The PDK used here is ASAP7 with modified .lib files: the timing, capacitance and power values were changed, while the .lef, .gds and wire RC files are unchanged. All results below are for the modified .lib, and differ from what the original PDK gives.

## config.mk

```make
export PLATFORM = asap7
export DESIGN_NAME = ex_hazard_ctrl_flat
export DESIGN_NICKNAME = d
export VERILOG_FILES = /design/src/rtl/ex_hazard_ctrl_pkg.sv /design/src/rtl/ex_hazard_ctrl_if.sv /design/src/rtl/ex_hazard_ctrl_fwd_sel_calc.sv /design/src/rtl/ex_hazard_ctrl.sv /design/src/flat_wrapper.sv
export SDC_FILE = /design/constraint.sdc
export NUM_CORES = 1
export LEC_CHECK = 0
export BC_NLDM_LIB_FILES = /design/modified/asap7sc7p5t_AO_RVT_FF_nldm_211120.lib /design/modified/asap7sc7p5t_INVBUF_RVT_FF_nldm_220122.lib /design/modified/asap7sc7p5t_OA_RVT_FF_nldm_211120.lib /design/modified/asap7sc7p5t_SIMPLE_RVT_FF_nldm_211120.lib /design/modified/asap7sc7p5t_SEQ_RVT_FF_nldm_220123.lib
export BUFFER_PORTS_ARGS = -buffer_cell BUFx2_ASAP7_75t_R
export CAP_MARGIN = 30
export CORE_UTILIZATION = 48
export CORNER = BC
export DETAILED_ROUTE_END_ITERATION = 8
export PLACE_DENSITY = 0.82
export SLEW_MARGIN = 20
export SYNTH_ARGS = -nofsm -noshare
export SYNTH_HDL_FRONTEND = slang
export SYNTH_SLANG_ARGS = --single-unit
export TNS_END_PERCENT = 10
```

## constraint.sdc

```tcl
# times in ps, capacitances in fF
create_clock -name i_clk -period 540 [get_ports i_clk]
set_input_delay 108 -clock i_clk [delete_from_list [all_inputs] [get_ports i_clk]]
set_output_delay 108 -clock i_clk [all_outputs]
set_load 2 [all_outputs]
```

## src/rtl/ex_hazard_ctrl_pkg.sv

```systemverilog
// Shared types and constants for the EX-stage hazard controller.
package ex_hazard_pkg;

  localparam int unsigned FWD_W = 2;

  typedef logic [FWD_W-1:0] fwd_sel_t;

  // Encoding matches the EX operand mux
  localparam fwd_sel_t FWD_RF  = 2'b00;
  localparam fwd_sel_t FWD_WB  = 2'b01;
  localparam fwd_sel_t FWD_MEM = 2'b10;

  typedef enum logic [1:0] {
    RUN      = 2'd0,
    LD_STALL = 2'd1,
    MEM_WAIT = 2'd2
  } hz_state_t;

endpackage

```

## src/rtl/ex_hazard_ctrl_if.sv

```systemverilog
// Pipeline-side bundle of the hazard controller: operand/rd info in, holds, flushes, selects out.
interface ex_hazard_ctrl_if #(
  parameter int unsigned CNT_W  = 32,
  parameter int unsigned REG_AW = 5
) ();
  import ex_hazard_pkg::*;

  logic [REG_AW-1:0] ID_rs1_addr;
  logic [REG_AW-1:0] ID_rs2_addr;
  logic              ID_rs1_used;
  logic              ID_rs2_used;
  logic [REG_AW-1:0] EX_rd_addr;
  logic              EX_rd_wren;
  logic              EX_mem_rden;
  logic [REG_AW-1:0] MEM_rd_addr;
  logic              MEM_rd_wren;
  logic              EX_br_sel;
  logic              i_mem_busy;

  fwd_sel_t          ID_forward_A;
  fwd_sel_t          ID_forward_B;
  logic              o_pc_hold;
  logic              o_ifid_hold;
  logic              o_idex_hold;
  logic              o_exmem_hold;
  logic              o_ifid_flush;
  logic              o_idex_flush;
  logic [CNT_W-1:0]  o_stall_cnt;
  logic [CNT_W-1:0]  o_flush_cnt;

  modport master (
    output ID_rs1_addr, ID_rs2_addr, ID_rs1_used, ID_rs2_used,
           EX_rd_addr, EX_rd_wren, EX_mem_rden, MEM_rd_addr, MEM_rd_wren,
           EX_br_sel, i_mem_busy,
    input  ID_forward_A, ID_forward_B, o_pc_hold, o_ifid_hold, o_idex_hold,
           o_exmem_hold, o_ifid_flush, o_idex_flush, o_stall_cnt, o_flush_cnt
  );

  modport slave (
    input  ID_rs1_addr, ID_rs2_addr, ID_rs1_used, ID_rs2_used,
           EX_rd_addr, EX_rd_wren, EX_mem_rden, MEM_rd_addr, MEM_rd_wren,
           EX_br_sel, i_mem_busy,
    output ID_forward_A, ID_forward_B, o_pc_hold, o_ifid_hold, o_idex_hold,
           o_exmem_hold, o_ifid_flush, o_idex_flush, o_stall_cnt, o_flush_cnt
  );

endinterface

```

## src/rtl/ex_hazard_ctrl_fwd_sel_calc.sv

```systemverilog
// Per-operand forward select and load-use match for the instruction in ID.
module fwd_sel_calc
  import ex_hazard_pkg::*;
#(
  parameter int unsigned REG_AW = 5
) (
  input  logic [REG_AW-1:0] src_addr,
  input  logic              src_used,
  input  logic [REG_AW-1:0] ex_rd_addr,
  input  logic              ex_rd_wren,
  input  logic              ex_mem_rden,
  input  logic [REG_AW-1:0] mem_rd_addr,
  input  logic              mem_rd_wren,
  output fwd_sel_t          sel_c,
  output logic              ld_hit_c
);

  logic ex_hit;
  logic mem_hit;

  // x0 is never a real producer, so it never forwards
  assign ex_hit   = src_used & ex_rd_wren  & (ex_rd_addr  != '0) & (ex_rd_addr  == src_addr);
  assign mem_hit  = src_used & mem_rd_wren & (mem_rd_addr != '0) & (mem_rd_addr == src_addr);
  assign ld_hit_c = ex_hit & ex_mem_rden;

  // Younger producer in EX takes priority over MEM
  always_comb begin
    sel_c = FWD_RF;
    if (ex_hit && !ex_mem_rden) begin
      sel_c = FWD_MEM;
    end else if (mem_hit) begin
      sel_c = FWD_WB;
    end
  end

endmodule

```

## src/rtl/ex_hazard_ctrl.sv

```systemverilog
// Hazard controller beside ID/EX: forward selects, load-use bubble, branch flush,
// memory-busy freeze and saturating stall/flush counters.
module ex_hazard_ctrl
  import ex_hazard_pkg::*;
#(
  parameter int unsigned CNT_W  = 32,
  parameter int unsigned REG_AW = 5
) (
  input  logic           i_clk,
  input  logic           i_rst_n,
  ex_hazard_ctrl_if.slave hz
);

  hz_state_t        state_q;
  hz_state_t        state_d;
  fwd_sel_t         sel_a_c;
  fwd_sel_t         sel_b_c;
  logic             ld_a_c;
  logic             ld_b_c;
  logic             ldu_c;
  logic             freeze_c;
  logic             flush_c;
  logic             bubble_c;
  logic             hold_any_c;
  fwd_sel_t         fwd_a_q;
  fwd_sel_t         fwd_b_q;
  logic [CNT_W-1:0] stall_cnt_q;
  logic [CNT_W-1:0] flush_cnt_q;

  fwd_sel_calc #(.REG_AW(REG_AW)) u_fwd_a (
    .src_addr    (hz.ID_rs1_addr),
    .src_used    (hz.ID_rs1_used),
    .ex_rd_addr  (hz.EX_rd_addr),
    .ex_rd_wren  (hz.EX_rd_wren),
    .ex_mem_rden (hz.EX_mem_rden),
    .mem_rd_addr (hz.MEM_rd_addr),
    .mem_rd_wren (hz.MEM_rd_wren),
    .sel_c       (sel_a_c),
    .ld_hit_c    (ld_a_c)
  );

  fwd_sel_calc #(.REG_AW(REG_AW)) u_fwd_b (
    .src_addr    (hz.ID_rs2_addr),
    .src_used    (hz.ID_rs2_used),
    .ex_rd_addr  (hz.EX_rd_addr),
    .ex_rd_wren  (hz.EX_rd_wren),
    .ex_mem_rden (hz.EX_mem_rden),
    .mem_rd_addr (hz.MEM_rd_addr),
    .mem_rd_wren (hz.MEM_rd_wren),
    .sel_c       (sel_b_c),
    .ld_hit_c    (ld_b_c)
  );

  assign ldu_c = ld_a_c | ld_b_c;

  always_ff @(posedge i_clk or negedge i_rst_n) begin
    if (!i_rst_n) begin
      state_q <= RUN;
    end else begin
      state_q <= state_d;
    end
  end

  // MEM_WAIT acts like RUN once busy drops, so a parked branch resolves on that cycle
  always_comb begin
    state_d  = state_q;
    freeze_c = 1'b0;
    flush_c  = 1'b0;
    bubble_c = 1'b0;
    case (state_q)
      RUN, MEM_WAIT: begin
        if (hz.i_mem_busy) begin
          freeze_c = 1'b1;
          state_d  = MEM_WAIT;
        end else if (hz.EX_br_sel) begin
          flush_c  = 1'b1;
          state_d  = RUN;
        end else if (ldu_c) begin
          bubble_c = 1'b1;
          state_d  = LD_STALL;
        end else begin
          state_d  = RUN;
        end
      end
      LD_STALL: begin
        if (hz.i_mem_busy) begin
          freeze_c = 1'b1;
          state_d  = MEM_WAIT;
        end else begin
          state_d  = RUN;
        end
      end
      default: state_d = RUN;
    endcase
    if (!i_rst_n) begin
      freeze_c = 1'b0;
      flush_c  = 1'b0;
      bubble_c = 1'b0;
    end
  end

  assign hold_any_c = freeze_c | bubble_c;

  assign hz.o_pc_hold    = hold_any_c;
  assign hz.o_ifid_hold  = hold_any_c;
  assign hz.o_idex_hold  = freeze_c;
  assign hz.o_exmem_hold = freeze_c;
  assign hz.o_ifid_flush = flush_c;
  assign hz.o_idex_flush = flush_c | bubble_c;

  // Selects follow the instruction into EX; bubbles and flushed slots read the regfile
  always_ff @(posedge i_clk or negedge i_rst_n) begin
    if (!i_rst_n) begin
      fwd_a_q <= FWD_RF;
      fwd_b_q <= FWD_RF;
    end else if (flush_c || bubble_c) begin
      fwd_a_q <= FWD_RF;
      fwd_b_q <= FWD_RF;
    end else if (!freeze_c) begin
      fwd_a_q <= sel_a_c;
      fwd_b_q <= sel_b_c;
    end
  end

  always_ff @(posedge i_clk or negedge i_rst_n) begin
    if (!i_rst_n) begin
      stall_cnt_q <= '0;
      flush_cnt_q <= '0;
    end else begin
      stall_cnt_q <= stall_cnt_q + CNT_W'(hold_any_c & ~(&stall_cnt_q));
      flush_cnt_q <= flush_cnt_q + CNT_W'(flush_c & ~(&flush_cnt_q));
    end
  end

  assign hz.ID_forward_A = fwd_a_q;
  assign hz.ID_forward_B = fwd_b_q;
  assign hz.o_stall_cnt  = stall_cnt_q;
  assign hz.o_flush_cnt  = flush_cnt_q;

endmodule

```

## src/flat_wrapper.sv

```systemverilog
// flat-port wrapper written by rule: the top's interface ports become plain ports
module ex_hazard_ctrl_flat import ex_hazard_pkg::*;
#(
  parameter int unsigned CNT_W  = 32,
  parameter int unsigned REG_AW = 5
)
  (i_clk, i_rst_n, hz_ID_rs1_addr, hz_ID_rs2_addr, hz_ID_rs1_used, hz_ID_rs2_used, hz_EX_rd_addr, hz_EX_rd_wren, hz_EX_mem_rden, hz_MEM_rd_addr, hz_MEM_rd_wren, hz_EX_br_sel, hz_i_mem_busy, hz_ID_forward_A, hz_ID_forward_B, hz_o_pc_hold, hz_o_ifid_hold, hz_o_idex_hold, hz_o_exmem_hold, hz_o_ifid_flush, hz_o_idex_flush, hz_o_stall_cnt, hz_o_flush_cnt);
  ex_hazard_ctrl_if #(.CNT_W(CNT_W), .REG_AW(REG_AW)) hz_i ();
  input  logic i_clk;
  input  logic i_rst_n;
  input wire logic [$bits(hz_i.ID_rs1_addr)-1:0] hz_ID_rs1_addr;
  input wire logic [$bits(hz_i.ID_rs2_addr)-1:0] hz_ID_rs2_addr;
  input wire logic [$bits(hz_i.ID_rs1_used)-1:0] hz_ID_rs1_used;
  input wire logic [$bits(hz_i.ID_rs2_used)-1:0] hz_ID_rs2_used;
  input wire logic [$bits(hz_i.EX_rd_addr)-1:0] hz_EX_rd_addr;
  input wire logic [$bits(hz_i.EX_rd_wren)-1:0] hz_EX_rd_wren;
  input wire logic [$bits(hz_i.EX_mem_rden)-1:0] hz_EX_mem_rden;
  input wire logic [$bits(hz_i.MEM_rd_addr)-1:0] hz_MEM_rd_addr;
  input wire logic [$bits(hz_i.MEM_rd_wren)-1:0] hz_MEM_rd_wren;
  input wire logic [$bits(hz_i.EX_br_sel)-1:0] hz_EX_br_sel;
  input wire logic [$bits(hz_i.i_mem_busy)-1:0] hz_i_mem_busy;
  output wire logic [$bits(hz_i.ID_forward_A)-1:0] hz_ID_forward_A;
  output wire logic [$bits(hz_i.ID_forward_B)-1:0] hz_ID_forward_B;
  output wire logic [$bits(hz_i.o_pc_hold)-1:0] hz_o_pc_hold;
  output wire logic [$bits(hz_i.o_ifid_hold)-1:0] hz_o_ifid_hold;
  output wire logic [$bits(hz_i.o_idex_hold)-1:0] hz_o_idex_hold;
  output wire logic [$bits(hz_i.o_exmem_hold)-1:0] hz_o_exmem_hold;
  output wire logic [$bits(hz_i.o_ifid_flush)-1:0] hz_o_ifid_flush;
  output wire logic [$bits(hz_i.o_idex_flush)-1:0] hz_o_idex_flush;
  output wire logic [$bits(hz_i.o_stall_cnt)-1:0] hz_o_stall_cnt;
  output wire logic [$bits(hz_i.o_flush_cnt)-1:0] hz_o_flush_cnt;
  assign hz_i.ID_rs1_addr = hz_ID_rs1_addr;
  assign hz_i.ID_rs2_addr = hz_ID_rs2_addr;
  assign hz_i.ID_rs1_used = hz_ID_rs1_used;
  assign hz_i.ID_rs2_used = hz_ID_rs2_used;
  assign hz_i.EX_rd_addr = hz_EX_rd_addr;
  assign hz_i.EX_rd_wren = hz_EX_rd_wren;
  assign hz_i.EX_mem_rden = hz_EX_mem_rden;
  assign hz_i.MEM_rd_addr = hz_MEM_rd_addr;
  assign hz_i.MEM_rd_wren = hz_MEM_rd_wren;
  assign hz_i.EX_br_sel = hz_EX_br_sel;
  assign hz_i.i_mem_busy = hz_i_mem_busy;
  assign hz_ID_forward_A = hz_i.ID_forward_A;
  assign hz_ID_forward_B = hz_i.ID_forward_B;
  assign hz_o_pc_hold = hz_i.o_pc_hold;
  assign hz_o_ifid_hold = hz_i.o_ifid_hold;
  assign hz_o_idex_hold = hz_i.o_idex_hold;
  assign hz_o_exmem_hold = hz_i.o_exmem_hold;
  assign hz_o_ifid_flush = hz_i.o_ifid_flush;
  assign hz_o_idex_flush = hz_i.o_idex_flush;
  assign hz_o_stall_cnt = hz_i.o_stall_cnt;
  assign hz_o_flush_cnt = hz_i.o_flush_cnt;
  ex_hazard_ctrl #(.CNT_W(CNT_W), .REG_AW(REG_AW)) u_core (.i_clk(i_clk), .i_rst_n(i_rst_n), .hz(hz_i));
endmodule
```

## asap7_excerpts/config.mk

```make
# Some lines of asap7/config.mk
# The design's config.mk overrides what is set with ?=.
export DONT_USE_CELLS          = *x1p*_ASAP7* *xp*_ASAP7*
export DONT_USE_CELLS          += SDF* ICG*
export IO_PLACER_H             ?= M4
export IO_PLACER_V             ?= M5
export MIN_ROUTING_LAYER       ?= M2
export MIN_CLK_ROUTING_LAYER   ?= M4
export MAX_ROUTING_LAYER       ?= M7
```

## asap7_excerpts/tech.lef

```lef
# Some lines of asap7/lef/asap7_tech_1x_201209.lef
LAYER M1
  TYPE ROUTING ;
  DIRECTION VERTICAL ;
  PITCH 0.036 ;
  WIDTH 0.018 ;
END M1
LAYER M2
  TYPE ROUTING ;
  DIRECTION HORIZONTAL ;
  WIDTH 0.018 ;
  PITCH 0.045 0.036 ;
END M2
LAYER M3
  TYPE ROUTING ;
  DIRECTION VERTICAL ;
  PITCH 0.036 ;
  WIDTH 0.018 ;
END M3
LAYER M4
  TYPE ROUTING ;
  DIRECTION HORIZONTAL ;
  PITCH 0.048 ;
  WIDTH 0.024 ;
END M4
LAYER M5
  TYPE ROUTING ;
  DIRECTION VERTICAL ;
  PITCH 0.048 ;
  WIDTH 0.024 ;
END M5
LAYER M6
  TYPE ROUTING ;
  DIRECTION HORIZONTAL ;
  PITCH 0.064 ;
  WIDTH 0.032 ;
END M6
LAYER M7
  TYPE ROUTING ;
  DIRECTION VERTICAL ;
  PITCH 0.064 ;
  WIDTH 0.032 ;
  TYPE ROUTING ;
  DIRECTION VERTICAL ;
END M7
# Some lines of asap7/lef/asap7sc7p5t_28_R_1x_220121a.lef
SITE asap7sc7p5t
  CLASS CORE ;
  SIZE 0.054 BY 0.270 ;
END asap7sc7p5t
```

## asap7_excerpts/setRC.tcl

```tcl
# Some lines of asap7/setRC.tcl
# kohm/um and fF/um, for estimates until the routed wires are extracted.
set_layer_rc -layer M2 -resistance 4.62311E-02 -capacitance 1.84542E-01
set_layer_rc -layer M3 -resistance 3.63251E-02 -capacitance 1.53955E-01
set_layer_rc -layer M4 -resistance 2.03083E-02 -capacitance 1.89434E-01
set_layer_rc -layer M5 -resistance 1.93005E-02 -capacitance 1.71593E-01
set_layer_rc -layer M6 -resistance 1.18619E-02 -capacitance 1.76146E-01
set_layer_rc -layer M7 -resistance 1.25311E-02 -capacitance 1.47030E-01
set_wire_rc -signal -resistance 3.23151E-02 -capacitance 1.73323E-01
set_wire_rc -clock -resistance 5.13971E-02 -capacitance 1.44549E-01
```

## asap7_excerpts/modified/cells.lib

```liberty
/* modified .lib (not the original values) */
/* An excerpt, not the whole library; the values are the modified ones that the flow read. It holds,
   for a selection of cell families, the type with the most instances after synthesis of the first
   run. Some cells of the worst setup path after synthesis of the first run are included. Delay
   tables are given for some arcs of that path, cut to the rows and columns near its slews and
   loads. Where several tables fit an arc's edges, the slowest sets its delay; tables that set no
   delay on this path are left out. Further tables are examples, with their first few index points
   only. All files have the units and conditions of the first. Other cells, attributes and tables
   are omitted. */
/* /design/modified/asap7sc7p5t_AO_RVT_FF_nldm_211120.lib (modified) */
library (asap7sc7p5t_AO_RVT_FF_nldm_211120) {
  delay_model : table_lookup;
  capacitive_load_unit (1,ff);
  leakage_power_unit : "1pW";
  time_unit : "1ps";
  voltage_unit : "1V";
  input_threshold_pct_fall : 50;
  input_threshold_pct_rise : 50;
  nom_voltage : 0.77;
  output_threshold_pct_fall : 50;
  output_threshold_pct_rise : 50;
  slew_lower_threshold_pct_fall : 10;
  slew_lower_threshold_pct_rise : 10;
  slew_upper_threshold_pct_fall : 90;
  slew_upper_threshold_pct_rise : 90;
  lu_table_template (delay_template_7x7_x1) {
    variable_1 : input_net_transition;
    variable_2 : total_output_net_capacitance;
  }
  cell (AO32x1_ASAP7_75t_R) {
    area : 0.11664;
    leakage_power () {
      value : 40.5247;
    }
    pin (Y) {
      direction : output;
      function : "(A1 * A2 * A3) + (B1 * B2)";
    }
    pin (A1) {
      direction : input;
      capacitance : 0.628204;
    }
    pin (A2) {
      direction : input;
      capacitance : 0.530803;
    }
    pin (A3) {
      direction : input;
      capacitance : 0.584716;
    }
    pin (B1) {
      direction : input;
      capacitance : 0.549077;
    }
    pin (B2) {
      direction : input;
      capacitance : 0.500691;
    }
  }
  cell (AOI21x1_ASAP7_75t_R) {
    area : 0.11664;
    pin (Y) {
      direction : output;
      function : "(!A1 * !B) + (!A2 * !B)";
      timing () {
        related_pin : "A2";
        timing_sense : negative_unate;
        timing_type : combinational;
        cell_fall (delay_template_7x7_x1) {
          index_1 ("10, 20, 40");
          index_2 ("0.72, 1.44, 2.88, 5.76");
          values ( \
            "6.72126, 8.25717, 11.1092, 16.7115", \
            "8.00929, 9.74549, 12.9087, 18.6892", \
            "9.72677, 11.9128, 15.5906, 22.1376" \
          );
        }
      }
    }
    pin (A1) {
      direction : input;
      capacitance : 1.40096;
    }
    pin (A2) {
      direction : input;
      capacitance : 1.23144;
    }
    pin (B) {
      direction : input;
      capacitance : 1.40303;
    }
  }
}
/* /design/modified/asap7sc7p5t_INVBUF_RVT_FF_nldm_220122.lib (modified) */
library (asap7sc7p5t_INVBUF_RVT_FF_nldm_211120) {
  lu_table_template (delay_template_7x7_x1) {
    variable_1 : input_net_transition;
    variable_2 : total_output_net_capacitance;
  }
  power_lut_template (power_template_7x7_x1) {
    variable_1 : input_transition_time;
    variable_2 : total_output_net_capacitance;
  }
  cell (BUFx2_ASAP7_75t_R) {
    area : 0.0729;
    leakage_power () {
      value : 33.0519;
    }
    pin (Y) {
      direction : output;
      function : "A";
      timing () {
        related_pin : "A";
        timing_sense : positive_unate;
        timing_type : combinational;
        cell_rise (delay_template_7x7_x1) {
          index_1 ("5, 10");
          index_2 ("1.44, 2.88");
          values ( \
            "8.9831, 10.6021", \
            "10.0625, 11.6773" \
          );
        }
      }
    }
    pin (A) {
      direction : input;
      capacitance : 0.582812;
    }
  }
  cell (INVx1_ASAP7_75t_R) {
    area : 0.04374;
    leakage_power () {
      value : 15.3296;
    }
    pin (Y) {
      direction : output;
      function : "!A";
      timing () {
        related_pin : "A";
        timing_sense : negative_unate;
        timing_type : combinational;
        cell_rise (delay_template_7x7_x1) {
          index_1 ("10, 20");
          index_2 ("1.44, 2.88, 5.76");
          values ( \
            "8.42151, 12.0847, 19.3803", \
            "11.0924, 15.4313, 22.7308" \
          );
        }
      }
      internal_power () {
        related_pin : "A";
        rise_power (power_template_7x7_x1) {
          index_1 ("5, 10, 20");
          index_2 ("0.72, 1.44");
          values ( \
            "0.0936684, 0.0964698", \
            "0.0901866, 0.0918726", \
            "0.0914028, 0.0920616" \
          );
        }
      }
    }
    pin (A) {
      direction : input;
      capacitance : 0.533298;
    }
  }
}
/* /design/modified/asap7sc7p5t_OA_RVT_FF_nldm_211120.lib (modified) */
library (asap7sc7p5t_OA_RVT_FF_nldm_211120) {
  lu_table_template (delay_template_7x7_x1) {
    variable_1 : input_net_transition;
    variable_2 : total_output_net_capacitance;
  }
  cell (OAI21x1_ASAP7_75t_R) {
    area : 0.11664;
    leakage_power () {
      value : 43.0401;
    }
    pin (Y) {
      direction : output;
      function : "(!A1 * !A2) + (!B)";
      timing () {
        related_pin : "A1";
        timing_sense : negative_unate;
        timing_type : combinational;
        cell_rise (delay_template_7x7_x1) {
          index_1 ("5, 10");
          index_2 ("0.72, 1.44");
          values ( \
            "4.95567, 6.20103", \
            "5.93419, 7.16001" \
          );
        }
      }
    }
    pin (A1) {
      direction : input;
      capacitance : 1.16486;
    }
    pin (A2) {
      direction : input;
      capacitance : 1.01418;
    }
    pin (B) {
      direction : input;
      capacitance : 1.29616;
    }
  }
}
/* /design/modified/asap7sc7p5t_SIMPLE_RVT_FF_nldm_211120.lib (modified) */
library (asap7sc7p5t_SIMPLE_RVT_FF_nldm_250407) {
  lu_table_template (delay_template_7x7) {
    variable_1 : input_net_transition;
    variable_2 : total_output_net_capacitance;
  }
  power_lut_template (power_template_7x7) {
    variable_1 : input_transition_time;
    variable_2 : total_output_net_capacitance;
  }
  cell (AND2x2_ASAP7_75t_R) {
    area : 0.08748;
    cell_leakage_power : 42.9531;
    leakage_power () {
      value : 42.9531;
    }
    pin (Y) {
      direction : output;
      function : "(A * B)";
      timing () {
        related_pin : "A";
        timing_sense : positive_unate;
        timing_type : combinational;
        cell_rise (delay_template_7x7) {
          index_1 ("5, 10, 20");
          index_2 ("1.44, 2.88");
          values ( \
            "17.2986, 20.2606", \
            "18.4532, 21.4124", \
            "20.5138, 23.4887" \
          );
        }
      }
    }
    pin (A) {
      direction : input;
      capacitance : 0.441111;
    }
    pin (B) {
      direction : input;
      capacitance : 0.450069;
    }
  }
  cell (NAND2x1_ASAP7_75t_R) {
    area : 0.08748;
    cell_leakage_power : 43.8137;
    leakage_power () {
      value : 43.8137;
    }
    pin (Y) {
      direction : output;
      function : "(!A) + (!B)";
      timing () {
        related_pin : "A";
        timing_sense : negative_unate;
        timing_type : combinational;
        cell_rise (delay_template_7x7) {
          index_1 ("20, 40");
          index_2 ("1.44, 2.88");
          values ( \
            "10.2836, 13.1348", \
            "13.7008, 17.4158" \
          );
        }
      }
    }
    pin (A) {
      direction : input;
      capacitance : 1.12214;
    }
    pin (B) {
      direction : input;
      capacitance : 1.12377;
    }
  }
  cell (NOR2x1_ASAP7_75t_R) {
    area : 0.08748;
    cell_leakage_power : 27.065;
    leakage_power () {
      value : 27.065;
    }
    pin (Y) {
      direction : output;
      function : "(!A * !B)";
      timing () {
        related_pin : "A";
        timing_sense : negative_unate;
        timing_type : combinational;
        cell_rise (delay_template_7x7) {
          index_1 ("5, 10");
          index_2 ("0.72, 1.44, 2.88");
          values ( \
            "4.73646, 6.05516, 8.63438", \
            "5.58723, 6.94802, 9.54015" \
          );
        }
      }
    }
    pin (A) {
      direction : input;
      capacitance : 0.958707;
    }
    pin (B) {
      direction : input;
      capacitance : 0.971687;
    }
  }
  cell (OR3x1_ASAP7_75t_R) {
    area : 0.08748;
    cell_leakage_power : 45.1402;
    leakage_power () {
      value : 45.1402;
    }
    pin (Y) {
      direction : output;
      function : "(A) + (B) + (C)";
    }
    pin (A) {
      direction : input;
      capacitance : 0.568715;
    }
    pin (B) {
      direction : input;
      capacitance : 0.533473;
    }
    pin (C) {
      direction : input;
      capacitance : 0.562253;
    }
  }
  cell (OR4x1_ASAP7_75t_R) {
    area : 0.10206;
    pin (Y) {
      direction : output;
      function : "(A) + (B) + (C) + (D)";
      timing () {
        related_pin : "C";
        timing_sense : positive_unate;
        timing_type : combinational;
        cell_fall (delay_template_7x7) {
          index_1 ("5, 10, 20");
          index_2 ("2.88, 5.76, 11.52");
          values ( \
            "37.8134, 47.0011, 63.375", \
            "38.8405, 48.0303, 64.4111", \
            "40.8864, 50.0794, 66.4596" \
          );
        }
      }
      timing () {
        related_pin : "D";
        timing_sense : positive_unate;
        timing_type : combinational;
        cell_fall (delay_template_7x7) {
          index_1 ("5, 10");
          index_2 ("0.72, 1.44, 2.88");
          values ( \
            "29.5538, 32.8919, 38.352", \
            "30.476, 33.8117, 39.266" \
          );
        }
      }
    }
    pin (A) {
      direction : input;
      capacitance : 0.571529;
    }
    pin (B) {
      direction : input;
      capacitance : 0.533871;
    }
    pin (C) {
      direction : input;
      capacitance : 0.532731;
    }
    pin (D) {
      direction : input;
      capacitance : 0.548485;
    }
  }
  cell (TIEHIx1_ASAP7_75t_R) {
    area : 0.04374;
    cell_leakage_power : 0.33729;
    leakage_power () {
      value : 0.33729;
    }
    pin (H) {
      direction : output;
      function : "1";
    }
  }
  cell (XNOR2x2_ASAP7_75t_R) {
    area : 0.16038;
    cell_leakage_power : 58.6587;
    leakage_power () {
      value : 58.6587;
    }
    pin (Y) {
      direction : output;
      function : "(A * B) + (!A * !B)";
      internal_power () {
        related_pin : "B";
        rise_power (power_template_7x7) {
          index_1 ("5, 10, 20");
          index_2 ("1.44, 2.88, 5.76");
          values ( \
            "1.0122, 1.02817, 1.04173", \
            "1.00253, 1.01754, 1.03193", \
            "0.996664, 1.01198, 1.0265" \
          );
        }
      }
    }
    pin (A) {
      direction : input;
      capacitance : 1.12553;
    }
    pin (B) {
      direction : input;
      capacitance : 1.05491;
    }
  }
  cell (XOR2x2_ASAP7_75t_R) {
    area : 0.16038;
    pin (Y) {
      direction : output;
      function : "(A * !B) + (!A * B)";
      timing () {
        related_pin : "B";
        timing_sense : negative_unate;
        timing_type : combinational;
        when : "A";
        cell_fall (delay_template_7x7) {
          index_1 ("5, 10, 20");
          index_2 ("1.44, 2.88, 5.76");
          values ( \
            "23.5595, 26.1879, 30.737", \
            "24.6876, 27.3176, 31.8664", \
            "26.5387, 29.1758, 33.7187" \
          );
        }
      }
    }
    pin (A) {
      direction : input;
      capacitance : 1.03566;
    }
    pin (B) {
      direction : input;
      capacitance : 1.12501;
    }
  }
}
/* /design/modified/asap7sc7p5t_SEQ_RVT_FF_nldm_220123.lib (modified) */
library (asap7sc7p5t_SEQ_RVT_FF_nldm_220123) {
  lu_table_template (delay_template_7x7) {
    variable_1 : input_net_transition;
    variable_2 : total_output_net_capacitance;
  }
  power_lut_template (passive_power_template_7x1) {
    variable_1 : input_transition_time;
  }
  cell (DFFASRHQNx1_ASAP7_75t_R) {
    area : 0.37908;
    leakage_power () {
      value : 97.2422;
    }
    pin (QN) {
      direction : output;
      function : "IQN";
      timing () {
        related_pin : "CLK";
        timing_sense : non_unate;
        timing_type : rising_edge;
        cell_rise (delay_template_7x7) {
          index_1 ("5, 10, 20");
          index_2 ("0.72, 1.44");
          values ( \
            "40.2689, 44.1186", \
            "41.9203, 45.7811", \
            "44.8718, 48.733" \
          );
        }
      }
    }
    pin (CLK) {
      direction : input;
      capacitance : 0.477994;
      internal_power () {
        when : "(!D * !RESETN * !SETN * !QN)";
        rise_power (passive_power_template_7x1) {
          index_1 ("5, 10, 20");
          values ( \
            "0.20739, 0.204389, 0.201483" \
          );
        }
      }
    }
    pin (D) {
      direction : input;
      capacitance : 0.592258;
    }
    pin (RESETN) {
      direction : input;
      capacitance : 0.762764;
    }
    pin (SETN) {
      direction : input;
      capacitance : 1.10624;
    }
    ff (IQN,IQNN) {
      clear : "!SETN";
      clocked_on : "CLK";
      next_state : "!D";
      preset : "!RESETN";
    }
  }
}
```

(results with the modified .lib)
**The excerpt's cells in the synthesized netlist of the first run**

Instances and area:

| cell type | number | area (µm²) |
|---|---|---|
| INVx1 | 80 | 3.499 |
| DFFASRHQNx1 | 70 | 26.536 |
| XNOR2x2 | 54 | 8.661 |
| OR3x1 | 37 | 3.237 |
| OR4x1 | 24 | 2.449 |
| XOR2x2 | 10 | 1.604 |
| AND2x2 | 10 | 0.875 |
| OAI21x1 | 9 | 1.050 |
| NOR2x1 | 9 | 0.787 |
| NAND2x1 | 6 | 0.525 |
| BUFx2 | 6 | 0.437 |
| AO32x1 | 3 | 0.350 |
| AOI21x1 | 3 | 0.350 |
| TIEHIx1 | 1 | 0.044 |
| other types (15) | 48 | 5.570 |
| all cells | 370 | 55.973 |

**Slew, load and delay along the worst setup path after synthesis of the first run**

No wires, ideal clock.

- Path type: input -> output
- Arrival at the input port: 108.0 ps

Arc by arc:

| cell type | arc | edges | slew at the input (ps) | fanout | output load (fF) | arc delay (ps) |
|---|---|---|---|---|---|---|
| XOR2x2 | B -> Y | rise -> fall | 0.0 | 1 | 0.55 | 20.8 |
| OR4x1 | D -> Y | fall -> fall | 7.7 | 1 | 0.53 | 29.2 |
| OR4x1 | C -> Y | fall -> fall | 10.4 | 4 | 3.39 | 40.5 |
| NAND2x1 | A -> Y | fall -> rise | 26.8 | 2 | 1.45 | 11.5 |
| AND2x2 | A -> Y | rise -> rise | 12.8 | 2 | 1.82 | 19.8 |
| AOI21x1 | A2 -> Y | rise -> fall | 11.5 | 3 | 1.79 | 9.2 |
| INVx1 | A -> Y | fall -> rise | 12.8 | 3 | 4.07 | 16.0 |

- Arrival: 255.0 ps
- Required time: 432.0 ps
- Path slack: 177.0 ps

(results with the modified .lib)
==> impl_metrics.json, run 1 <==
{
  "netlist_area_um2": 55.97,
  "final_layout_size_suffix_gt1_share_pct": 38.04,
  "worstSetupPathType": "input port to output pin",
  "leading_cell_types_in_the_layout_fill_and_taps_excluded": "102 x BUFx2_ASAP7_75t_R, 82 x INVx1_ASAP7_75t_R, 70 x DFFASRHQNx1_ASAP7_75t_R, 70 x TIEHIx1_ASAP7_75t_R, 54 x XNOR2x2_ASAP7_75t_R",
  "fin_nets": 576,
  "maxSlewHeadroom_pct": 75.15,
  "synth_top_area_share_pct": 47.41,
  "yosys_warnings": 1,
  "peakVddDrop_uv": 2551,
  "fin_setup_tns_ps": 0,
  "post_drt_via_cell_ratio": 6.173,
  "final_period_minus_worst_setup_slack_ps": 393.1,
  "die_area_um2": 163.8,
  "slew_violations": 0,
  "critPathRequiredTime_ps": 432,
  "worst-slew-pin-transition_ps": 79.52,
  "cts-root-to-sink-buffers": 2,
  "groute.usage.overall_pct": 7.982,
  "root_buffer": "BUFx4_ASAP7_75t_R",
  "synth_sequential_area_ratio_pct": 47.41,
  "ctsResizeCount": 0,
  "synth_comb_area_leader": "XOR/XNOR gates",
  "power.leakage_nw": 17.74,
  "final-hold-violation-count": 0,
  "detailroute.via_count": 3889,
  "design.portCount": 103,
  "ys_ff_latch": 70,
  "clock_latency_ps": 32,
  "critPathLaunchType": "input port",
  "initial_core_util_pct": 49.47,
  "hpwlAfterDp_um": 826.4,
  "port-buffer-count": 102,
  "chipWidth_um": 12.80,
  "remaining_drc_errors": 0,
  "ys_types": 29,
  "path_max_fanout": 4,
  "fin_crit_sh_pct": 72.79,
  "yosys.area_share.adder_pct": 0,
  "worst_hold_path_type": "flop to flop",
  "grt_pass1_wl_mm": 1.715,
  "diodes": 0,
  "drt-pass1-iter-count": 3,
  "hold_ws_ps": 37.77,
  "area_growth_syn_to_layout_pct": 25.89,
  "synthTopCellsByArea": "DFFASRHQNx1_ASAP7_75t_R 47%, XNOR2x2_ASAP7_75t_R 15%, INVx1_ASAP7_75t_R 6.3%",
  "status": "finished, final reports clean",
  "gp_congestion": 0.5440,
  "max-cap-violations": 0,
  "holdBufCountCts": 0,
  "power_density_nw_per_um2": 5241,
  "setup_repair_after_global_routing_missed_its_margin": "no",
  "antenna_violating_nets_remaining": 0,
  "via_count_of_the_first_global_routing_pass": 3793,
  "timing.reg2reg.setup_slack_ps": 234,
  "worst_ep_arrival_time_ps": 285,
  "grt_start_max_net_pins": 48,
  "fp-row-count": 39,
  "wirelength_mm": 1.031,
  "numCtsBuffers": 9,
  "final_common_cell": "BUFx2_ASAP7_75t_R",
  "cts_tree": "built",
  "postSynthAreaPerCell_um2": 0.1513,
  "cts_sink_count": 70,
  "cell_count_after_synthesis": 370,
  "setup_violations": 0,
  "worstSetupEndpointType": "output pin",
  "post_synth_xor_area_fraction_pct": 19.28,
  "synth-compound-area-share_pct": 6.747,
  "post_synthesis_cell_type_with_the_largest_combined_area": "DFFASRHQNx1_ASAP7_75t_R",
  "grt_overflow_total": 0,
  "drt_iter0_markers": 58,
  "post-cts-setup-buffers": 0,
  "finalClockSkew_ps": 2.073,
  "post_synth_and_or_nand_nor_area_fraction_pct": 19.20,
  "clock_tree.htree_level_count": 3,
  "path_clk_slew_ps": 11,
  "die_h_um": 12.80,
  "achievable-frequency_mhz": 2544,
  "wl_per_cell_um": 1.637,
  "core_um2": 113.2
}
-- cells by family after synthesis --
group | Yosys count
AND/OR/NAND/NOR | 114
buffers and inverters | 87
AO/OA/AOI/OAI | 31
XOR/XNOR | 67
other | 1
flip-flops | 70
-- worst paths after layout --
kind,cells after the start,startpoint,end
worst max-delay path,9,hz_EX_rd_addr[2],hz_o_idex_flush
worst min-delay path,1,u_core.hz.ID_forward_B[1]$_DFFE_PN0P_,u_core.hz.ID_forward_B[1]$_DFFE_PN0P_
worst max register to register,7,u_core.hz.o_stall_cnt[1]$_DFF_PN0_,u_core.hz.o_stall_cnt[11]$_DFF_PN0_
worst min register to register,1,u_core.hz.ID_forward_B[1]$_DFFE_PN0P_,u_core.hz.ID_forward_B[1]$_DFFE_PN0P_
max in group asynchronous,3,i_rst_n,u_core.hz.o_flush_cnt[21]$_DFF_PN0_
min in group asynchronous,2,i_rst_n,u_core.hz.o_stall_cnt[9]$_DFF_PN0_
-- synthesized netlist by cell type --
master,instances
AND2x2_ASAP7_75t_R,10
AND3x1_ASAP7_75t_R,6
AND4x1_ASAP7_75t_R,4
AO211x2_ASAP7_75t_R,1
AO21x1_ASAP7_75t_R,3
AO32x1_ASAP7_75t_R,3
AOI21x1_ASAP7_75t_R,3
AOI22x1_ASAP7_75t_R,2
BUFx2_ASAP7_75t_R,6
BUFx6f_ASAP7_75t_R,1
DFFASRHQNx1_ASAP7_75t_R,70
INVx1_ASAP7_75t_R,80
NAND2x1_ASAP7_75t_R,6
NOR2x1_ASAP7_75t_R,9
NOR3x1_ASAP7_75t_R,1
OA211x2_ASAP7_75t_R,1
OA21x2_ASAP7_75t_R,6
OA31x2_ASAP7_75t_R,1
OAI21x1_ASAP7_75t_R,9
OAI22x1_ASAP7_75t_R,2
OR2x2_ASAP7_75t_R,7
OR3x1_ASAP7_75t_R,37
OR4x1_ASAP7_75t_R,24
OR4x2_ASAP7_75t_R,2
OR5x1_ASAP7_75t_R,8
TIEHIx1_ASAP7_75t_R,1
XNOR2x1_ASAP7_75t_R,3
XNOR2x2_ASAP7_75t_R,54
XOR2x2_ASAP7_75t_R,10
-- final cells by class --
class | instances | area, um^2
Fill cell | 562 | 42.69
Sequential cell | 70 | 26.54
Multi-Input combinational cell | 212 | 25.31
Timing Repair Buffer | 104 | 7.844
Inverter | 80 | 3.499
Tie cell | 70 | 3.062
Tap cell | 78 | 2.274
Clock buffer | 13 | 1.735
Clock inverter | 3 | 0.2041
-- sequential cells by signal, summed over array words and instances, names as in the netlist --
| register | count |
|---|---|
| u_core.hz.o_stall_cnt | 32 |
| u_core.hz.o_flush_cnt | 32 |
| u_core.state_q | 2 |
| u_core.hz.ID_forward_A | 2 |
| u_core.hz.ID_forward_B | 2 |
-- critical path, stage by stage --
cell and delay (ps):
BUFx2_ASAP7_75t_R 9, XOR2x2_ASAP7_75t_R 23, OR4x1_ASAP7_75t_R 31, OR4x1_ASAP7_75t_R 42, NAND2x1_ASAP7_75t_R 13, AND2x2_ASAP7_75t_R 20
AOI21x1_ASAP7_75t_R 10, INVx1_ASAP7_75t_R 14, BUFx2_ASAP7_75t_R 13
-- per-stage QoR --
step	power, W	area, um^2	util, %	std cells	setup WS [ps]
floorplan	0.0001896	58.99	-	439	177.0
global placement	0.0002257	68.21	60.28	613	146.8
detailed placement	0.0002279	68.53	60.56	614	148.3
CTS	0.0003724	70.47	62.27	630	147.7
global route	0.0003861	70.47	62.27	630	142.3
finish	0.0003693	70.47	62.27	630	146.9
-- report_power, final --
part | leakage, nW | total (W) | internal [W] | switching (W)
registers | 3.94 | 0.000121 | 0.000102 | 0.0000189
clock network | 0.611 | 0.000144 | 0.0000787 | 0.0000654
logic | 13.2 | 0.000104 | 0.0000519 | 0.0000522
total | 17.7 | 0.000369 | 0.000233 | 0.000136
-- metal layers --
metal	up-vias	global-route usage (%)	wire length, um
M4	67	3.571	109
M1	1478	-	-
M2	2118	17.08	362
M6	0	0	0
M3	226	15.59	505
M5	0	3.185	53
M7	-	0	0
(Power assumes the default switching activity.)
==> run 2, diff against run 1 <==
Clock period 540 ps to 370 ps, I/O delays scaled along.
(results with the modified .lib)
==> run 2 against run 1 <==
- routed wire length increased by 4.1%
- clock skew up 0.48 ps
- critical path depth did not move
- clock power grew 53%
- via count rose by 1.8%
- non-clock buffer count stayed put
- global-route usage is 0.15 points higher
- flip-flop and latch count did not move
- power rose by 49%
==> impl_metrics.json, run 2 (synthesis results as in run 1) <==
{
  "chipWidth_um": 12.80,
  "placedCellCount": 614,
  "worst_hold_path_type": "flop to flop",
  "cts-root-to-sink-buffers": 2,
  "holdBufCountCts": 0,
  "hpwlAfterDp_um": 873.9,
  "gp_congestion": 0.5425,
  "setup_violations": 0,
  "grt_util_m3_pct": 16.67,
  "wl_per_cell_um": 1.703,
  "ctsResizeCount": 0,
  "path_clk_slew_ps": 11,
  "grt_pass1_wl_mm": 1.735,
  "worstSetupPathType": "input port to output pin",
  "die_h_um": 12.80,
  "path_max_fanout": 4,
  "max-cap-violations": 0,
  "maxSlewHeadroom_pct": 72.71,
  "worst_ep_arrival_time_ps": 251,
  "power_density_nw_per_um2": 7799,
  "core_um2": 113.2,
  "final_period_minus_worst_setup_slack_ps": 325.4,
  "cts_sink_count": 70,
  "timing.reg2reg.setup_slack_ps": 59,
  "peakVddDrop_uv": 4072,
  "busiest_layer": "M3",
  "grt_overflow_total": 0,
  "crit-reg2reg-capture": "u_core.hz.o_stall_cnt[11]$_DFF_PN0_",
  "critPathRequiredTime_ps": 296,
  "layout.cell_area.non_filler_um2": 70.58,
  "layout.cells.non_filler": 630,
  "antenna_violating_nets_remaining": 0,
  "final_core_utilization_pct": 62.38,
  "final-hold-violation-count": 0,
  "final_layout_size_suffix_gt1_share_pct": 38.41,
  "worstReg2RegStart": "u_core.hz.o_stall_cnt[1]$_DFF_PN0_",
  "finalClockSkew_ps": 2.550,
  "leading_cell_types_in_the_layout_fill_and_taps_excluded": "102 x BUFx2_ASAP7_75t_R, 80 x INVx1_ASAP7_75t_R, 70 x DFFASRHQNx1_ASAP7_75t_R, 70 x TIEHIx1_ASAP7_75t_R, 54 x XNOR2x2_ASAP7_75t_R",
  "via_count_of_the_first_global_routing_pass": 3852,
  "slew_violations": 0,
  "crit_start": "hz_EX_rd_addr[2]",
  "fin_nets": 576,
  "design.portCount": 103,
  "post_drt_via_cell_ratio": 6.286,
  "detailroute.via_count": 3960,
  "fp-row-count": 39,
  "power.leakage_nw": 17.80,
  "post-cts-setup-buffers": 0,
  "numCtsBuffers": 9,
  "worstRegToRegCells": 7,
  "setup_repair_after_global_routing_missed_its_margin": "no",
  "groute.usage.overall_pct": 8.132,
  "gr-usage-m4_pct": 3.012,
  "wirelength_mm": 1.073,
  "clock_latency_ps": 32,
  "status": "finished, final reports clean",
  "port-buffer-count": 102,
  "initial_core_util_pct": 49.47,
  "worst-slew-pin-transition_ps": 87.33,
  "clock_tree.htree_level_count": 3,
  "worstSetupEndpointType": "output pin",
  "final_common_cell": "BUFx2_ASAP7_75t_R",
  "detailed_place.area_um2": 68.53,
  "globalRoutem2Util_pct": 16.13,
  "cts_tree": "built",
  "drt_iter0_markers": 90,
  "root_buffer": "BUFx4_ASAP7_75t_R",
  "grt_start_max_net_pins": 45,
  "power.total_w": 0.0005505,
  "diodes": 0,
  "critPathLaunchType": "input port",
  "fin_crit_sh_pct": 87.96,
  "remaining_drc_errors": 0,
  "fin_setup_tns_ps": 0,
  "die_area_um2": 163.8,
  "achievable-frequency_mhz": 3073,
  "area_growth_syn_to_layout_pct": 26.10,
  "crit_path_end": "hz_o_idex_flush",
  "drt-pass1-iter-count": 2
}
==> run 2: changes by cell type in the layout (fill, tap and decap cells not counted) <==
| cell | previous run | this run |
|---|---|---|
| INVx5_ASAP7_75t_R | 0 | 2 |
| INVx1_ASAP7_75t_R | 82 | 80 |
==> run 2: cell type report <==
cell class                      count  area (um^2)
Fill cell                         570        42.57
Sequential cell                    70        26.54
Multi-Input combinational cell    212        25.31
Timing Repair Buffer              104        7.844
Inverter                           80        3.499
Tie cell                           70        3.062
Tap cell                           78        2.274
Clock buffer                       13        1.735
Clock inverter                      3       0.3208
==> run 2: where the power goes <==
part | internal, W | switching [W]
combinational | 0.0000757 | 0.0000772
clock | 0.000117 | 0.000103
sequential | 0.000149 | 0.0000282
==> run 2: routing by layer <==
layer,routed length (um),vias up,part of all wire [%]
M4,107,80,10
M3,535,249,50
M5,73,0,6.8
M2,356,2155,33
M1,-,1476,-
M6,0,0,0
M7,0,-,0
==> run 2: worst min-delay path by stage <==
| stage | start | endpoint | slack (ps) | cells past startpoint |
|---|---|---|---|---|
| floorplan | u_core.hz.ID_forward_A[1]$_DFFE_PN0P_ | u_core.hz.ID_forward_A[1]$_DFFE_PN0P_ | 36 | 1 |
| global placement | u_core.hz.ID_forward_A[1]$_DFFE_PN0P_ | u_core.hz.ID_forward_A[1]$_DFFE_PN0P_ | 38 | 1 |
| detailed placement | u_core.hz.ID_forward_A[1]$_DFFE_PN0P_ | u_core.hz.ID_forward_A[1]$_DFFE_PN0P_ | 38 | 1 |
| CTS | u_core.hz.ID_forward_A[1]$_DFFE_PN0P_ | u_core.hz.ID_forward_A[1]$_DFFE_PN0P_ | 38 | 1 |
| global route | u_core.hz.ID_forward_A[1]$_DFFE_PN0P_ | u_core.hz.ID_forward_A[1]$_DFFE_PN0P_ | 39 | 1 |
| finish | u_core.hz.ID_forward_A[1]$_DFFE_PN0P_ | u_core.hz.ID_forward_A[1]$_DFFE_PN0P_ | 38 | 1 |
==> run 2: through the flow <==
step / hold slack (ps) / setup slack [ps]
after floorplan: 36.03 / 74.96
after global placement: 37.81 / 44.73
after detailed placement: 37.90 / 45.74
after CTS: 38.10 / 45.21
after global routing: 38.59 / 39.12
final: 37.75 / 44.55
==> run 2: worst max-delay path, cell delays in order <==
cell,delay [ps]
BUFx2_ASAP7_75t_R,9
XOR2x2_ASAP7_75t_R,23
OR4x1_ASAP7_75t_R,30
OR4x1_ASAP7_75t_R,42
NAND2x1_ASAP7_75t_R,13
AND2x2_ASAP7_75t_R,21
AOI21x1_ASAP7_75t_R,10
INVx1_ASAP7_75t_R,15
BUFx2_ASAP7_75t_R,13
==> run 3, diff against run 2 <==
Settings changed: ABC_AREA set to 1, PLACE_DENSITY 0.82 to 0.81.
(results with the modified .lib)
==> run 3 against run 2 <==
- first-iteration DRC count grew 2.2%
- global-route usage shrank 0.11 points
- core utilization shrank 3.7 points
- count of clock-buffer cells in the layout shrank 2
- fmax grew 20%
- synthesized cell count grew 39%
- critical endpoint is now hz_o_pc_hold
- largest power group is now registers
==> impl_metrics.json, run 3 <==
{
  "synth_sequential_area_ratio_pct": 38.40,
  "net-switching-power_w": 0.0002420,
  "achievable-frequency_mhz": 3686,
  "leading_cell_types_in_the_layout_fill_and_taps_excluded": "102 x NOR2x1_ASAP7_75t_R, 102 x BUFx2_ASAP7_75t_R, 101 x INVx1_ASAP7_75t_R",
  "ys_async_sr_fraction_pct": 100.0,
  "fin_setup_tns_ps": 0,
  "via_count_of_the_first_global_routing_pass": 4645,
  "fill_cells": 738,
  "worst_hold_path_type": "flop to flop",
  "initial_core_util_pct": 48.75,
  "ys_types": 33,
  "worst_ep_arrival_time_ps": 197,
  "hold_ws_ps": 36.95,
  "grt_start_max_net_pins": 40,
  "chipWidth_um": 14.00,
  "worstSetupEndpointType": "output pin",
  "grt_pass1_wl_mm": 2.038,
  "groute.usage.overall_pct": 8.025,
  "ctsResizeCount": 0,
  "internal_power_w": 0.0003184,
  "cell_count_after_synthesis": 513,
  "design.portCount": 103,
  "final-hold-violation-count": 0,
  "maxSlewHeadroom_pct": 72.80,
  "timing.reg2reg.setup_slack_ps": 159,
  "critPathLaunchType": "input port",
  "post-cts-setup-buffers": 0,
  "drt-pass1-iter-count": 4,
  "gp_congestion": 0.5770,
  "finalClockSkew_ps": 2.222,
  "ys_ff_latch": 70,
  "setup_violations": 0,
  "post_drt_via_cell_ratio": 5.879,
  "setup_repair_after_global_routing_missed_its_margin": "no",
  "seqPwrFrac_pct": 34.7,
  "fp-row-count": 44,
  "hold_path_depth": 1,
  "worstSetupPathType": "input port to output pin",
  "holdBufCountCts": 0,
  "power.share.switching_pct": 43.19,
  "status": "finished, final reports clean",
  "power.total_w": 0.0005605,
  "critPathRequiredTime_ps": 296,
  "worst-slew-pin-transition_ps": 87.04,
  "grt_overflow_total": 0,
  "root_buffer": "BUFx4_ASAP7_75t_R",
  "multi_input_comb_area_um2": 36.29,
  "path_clk_slew_ps": 11,
  "hold-path-endpoint": "u_core.hz.o_stall_cnt[31]$_DFF_PN0_",
  "numCtsBuffers": 9,
  "hold_start": "u_core.hz.o_stall_cnt[31]$_DFF_PN0_",
  "detailroute.via_count": 4597,
  "synthTopCellsByArea": "DFFASRHQNx1_ASAP7_75t_R 38%, NOR2x1_ASAP7_75t_R 13%, NAND2x1_ASAP7_75t_R 6.5%",
  "final_layout_size_suffix_gt1_share_pct": 30.84,
  "sequential_cell_area_um2": 26.54,
  "setup_slack_ps": 98.74,
  "die_area_um2": 196.0,
  "peakVddDrop_uv": 2186,
  "power.leakage_nw": 22.07,
  "combPwrFrac_pct": 34.7,
  "worstRegToRegCells": 11,
  "max-cap-violations": 0,
  "wl_per_cell_um": 1.566,
  "clock_tree.htree_level_count": 3,
  "path_max_fanout": 35,
  "crit-reg2reg-capture": "u_core.hz.o_stall_cnt[23]$_DFF_PN0_",
  "netlist_area_um2": 69.11,
  "fin_nets": 720,
  "cts_sink_count": 70,
  "hpwlAfterDp_mm": 1.028,
  "synth_most_common_cell": "NOR2x1_ASAP7_75t_R",
  "antenna_violating_nets_remaining": 0,
  "fin_crit_sh_pct": 73.31,
  "dp_worst_setup_slack_ps": 102.1,
  "port-buffer-count": 102,
  "worstReg2RegStart": "u_core.hz.o_stall_cnt[25]$_DFF_PN0_",
  "netlist_top_cells_count": "102 x NOR2x1_ASAP7_75t_R, 99 x INVx1_ASAP7_75t_R, 70 x DFFASRHQNx1_ASAP7_75t_R",
  "cts-root-to-sink-buffers": 2,
  "slew_violations": 0,
  "wirelength_mm": 1.225,
  "diodes": 0,
  "ys.flop_type": "DFFASRHQNx1_ASAP7_75t_R",
  "synth_top_area_share_pct": 38.40,
  "final_period_minus_worst_setup_slack_ps": 271.3,
  "power_density_nw_per_um2": 6738,
  "area_growth_syn_to_layout_pct": 20.36,
  "clock_latency_ps": 32,
  "core_um2": 141.8,
  "drt_iter0_markers": 92,
  "remaining_drc_errors": 0,
  "post_synthesis_cell_type_with_the_largest_combined_area": "DFFASRHQNx1_ASAP7_75t_R",
  "cts_tree": "built",
  "yosys_warnings": 1,
  "die_h_um": 14.00,
  "clkPwrFrac_pct": 30.6,
  "postSynthAreaPerCell_um2": 0.1347
}
run 3: changes by cell type after synthesis, sizes merged, moves of 6 or more:
cell	change
OR4	-21
NOR3	+8
NAND3	+11
NAND2	+58
XNOR2	-57
OR2	-7
AND3	+7
OR5	-6
OR3	-37
NOR2	+105
INV	+42
XOR2	+35
run 3: logic make-up after synthesis:
kind of cell,synth area share [%]
and+or+nand+nor,35.55
buffers and inverters,9.030
DFF,38.40
xor gates and xnor gates,10.82
AOI/OAI and AO/OA,6.139
other,0.06329
run 3: worst max-delay path, cell delays in order:
cell and delay [ps]:
BUFx2_ASAP7_75t_R 27, INVx3_ASAP7_75t_R 19, NOR2x1_ASAP7_75t_R 13, INVx2_ASAP7_75t_R 18, OAI21x1_ASAP7_75t_R 18, BUFx2_ASAP7_75t_R 15
run 3: per-layer routing:
layer | GRT usage, % | wire (um)
M7 | 0 | 0
M6 | 0 | 0
M5 | 3.396 | 62
M4 | 2.643 | 110
M3 | 16.65 | 625
M2 | 16.58 | 426
run 3: stage by stage:
| step | utilization [%] | cell area (um^2) | instances |
|---|---|---|---|
| 2_1_floorplan | - | 72.13 | 582 |
| 3_3_place_gp | 57.65 | 81.74 | 768 |
| 3_5_place_dp | 57.65 | 81.74 | 768 |
| 4_1_cts | 58.67 | 83.18 | 782 |
| 6_report | 58.67 | 83.18 | 782 |
| 5_1_grt | 58.67 | 83.18 | 782 |
run 3: worst max-delay path by stage:
| stage | startpoint | endpoint | slack [ps] | cells after the start |
|---|---|---|---|---|
| final | i_rst_n | hz_o_pc_hold | 99 | 6 |
| after global placement | i_rst_n | hz_o_pc_hold | 104 | 6 |
| after floorplan | hz_ID_rs2_addr[1] | hz_o_idex_flush | 141 | 10 |
| after global routing | i_rst_n | hz_o_pc_hold | 92 | 6 |
| after detailed placement | i_rst_n | hz_o_pc_hold | 102 | 6 |
| after CTS | i_rst_n | hz_o_pc_hold | 102 | 6 |
run 3: cell type report:
| cell class | count | share of cell area, % |
|---|---|---|
| clock buffers | 11 | 1.525 |
| tie cells | 70 | 3.681 |
| well taps | 88 | 3.085 |
| repair buffers | 103 | 9.045 |
| flip-flops and latches | 70 | 31.90 |
| multi-input cells | 315 | 43.63 |
| inverters | 122 | 6.924 |
| clock inverters | 3 | 0.2103 |
run 3: power by group through the flow:
stage | logic, W | clock network (W) | registers (W)
finish | 0.000194 | 0.000172 | 0.000195
global route | 0.000205 | 0.000185 | 0.000197
CTS | 0.000196 | 0.000175 | 0.000195
detailed placement | 0.000195 | 0 | 0.000197
global placement | 0.000193 | 0 | 0.000196
floorplan | 0.000137 | 0 | 0.000193
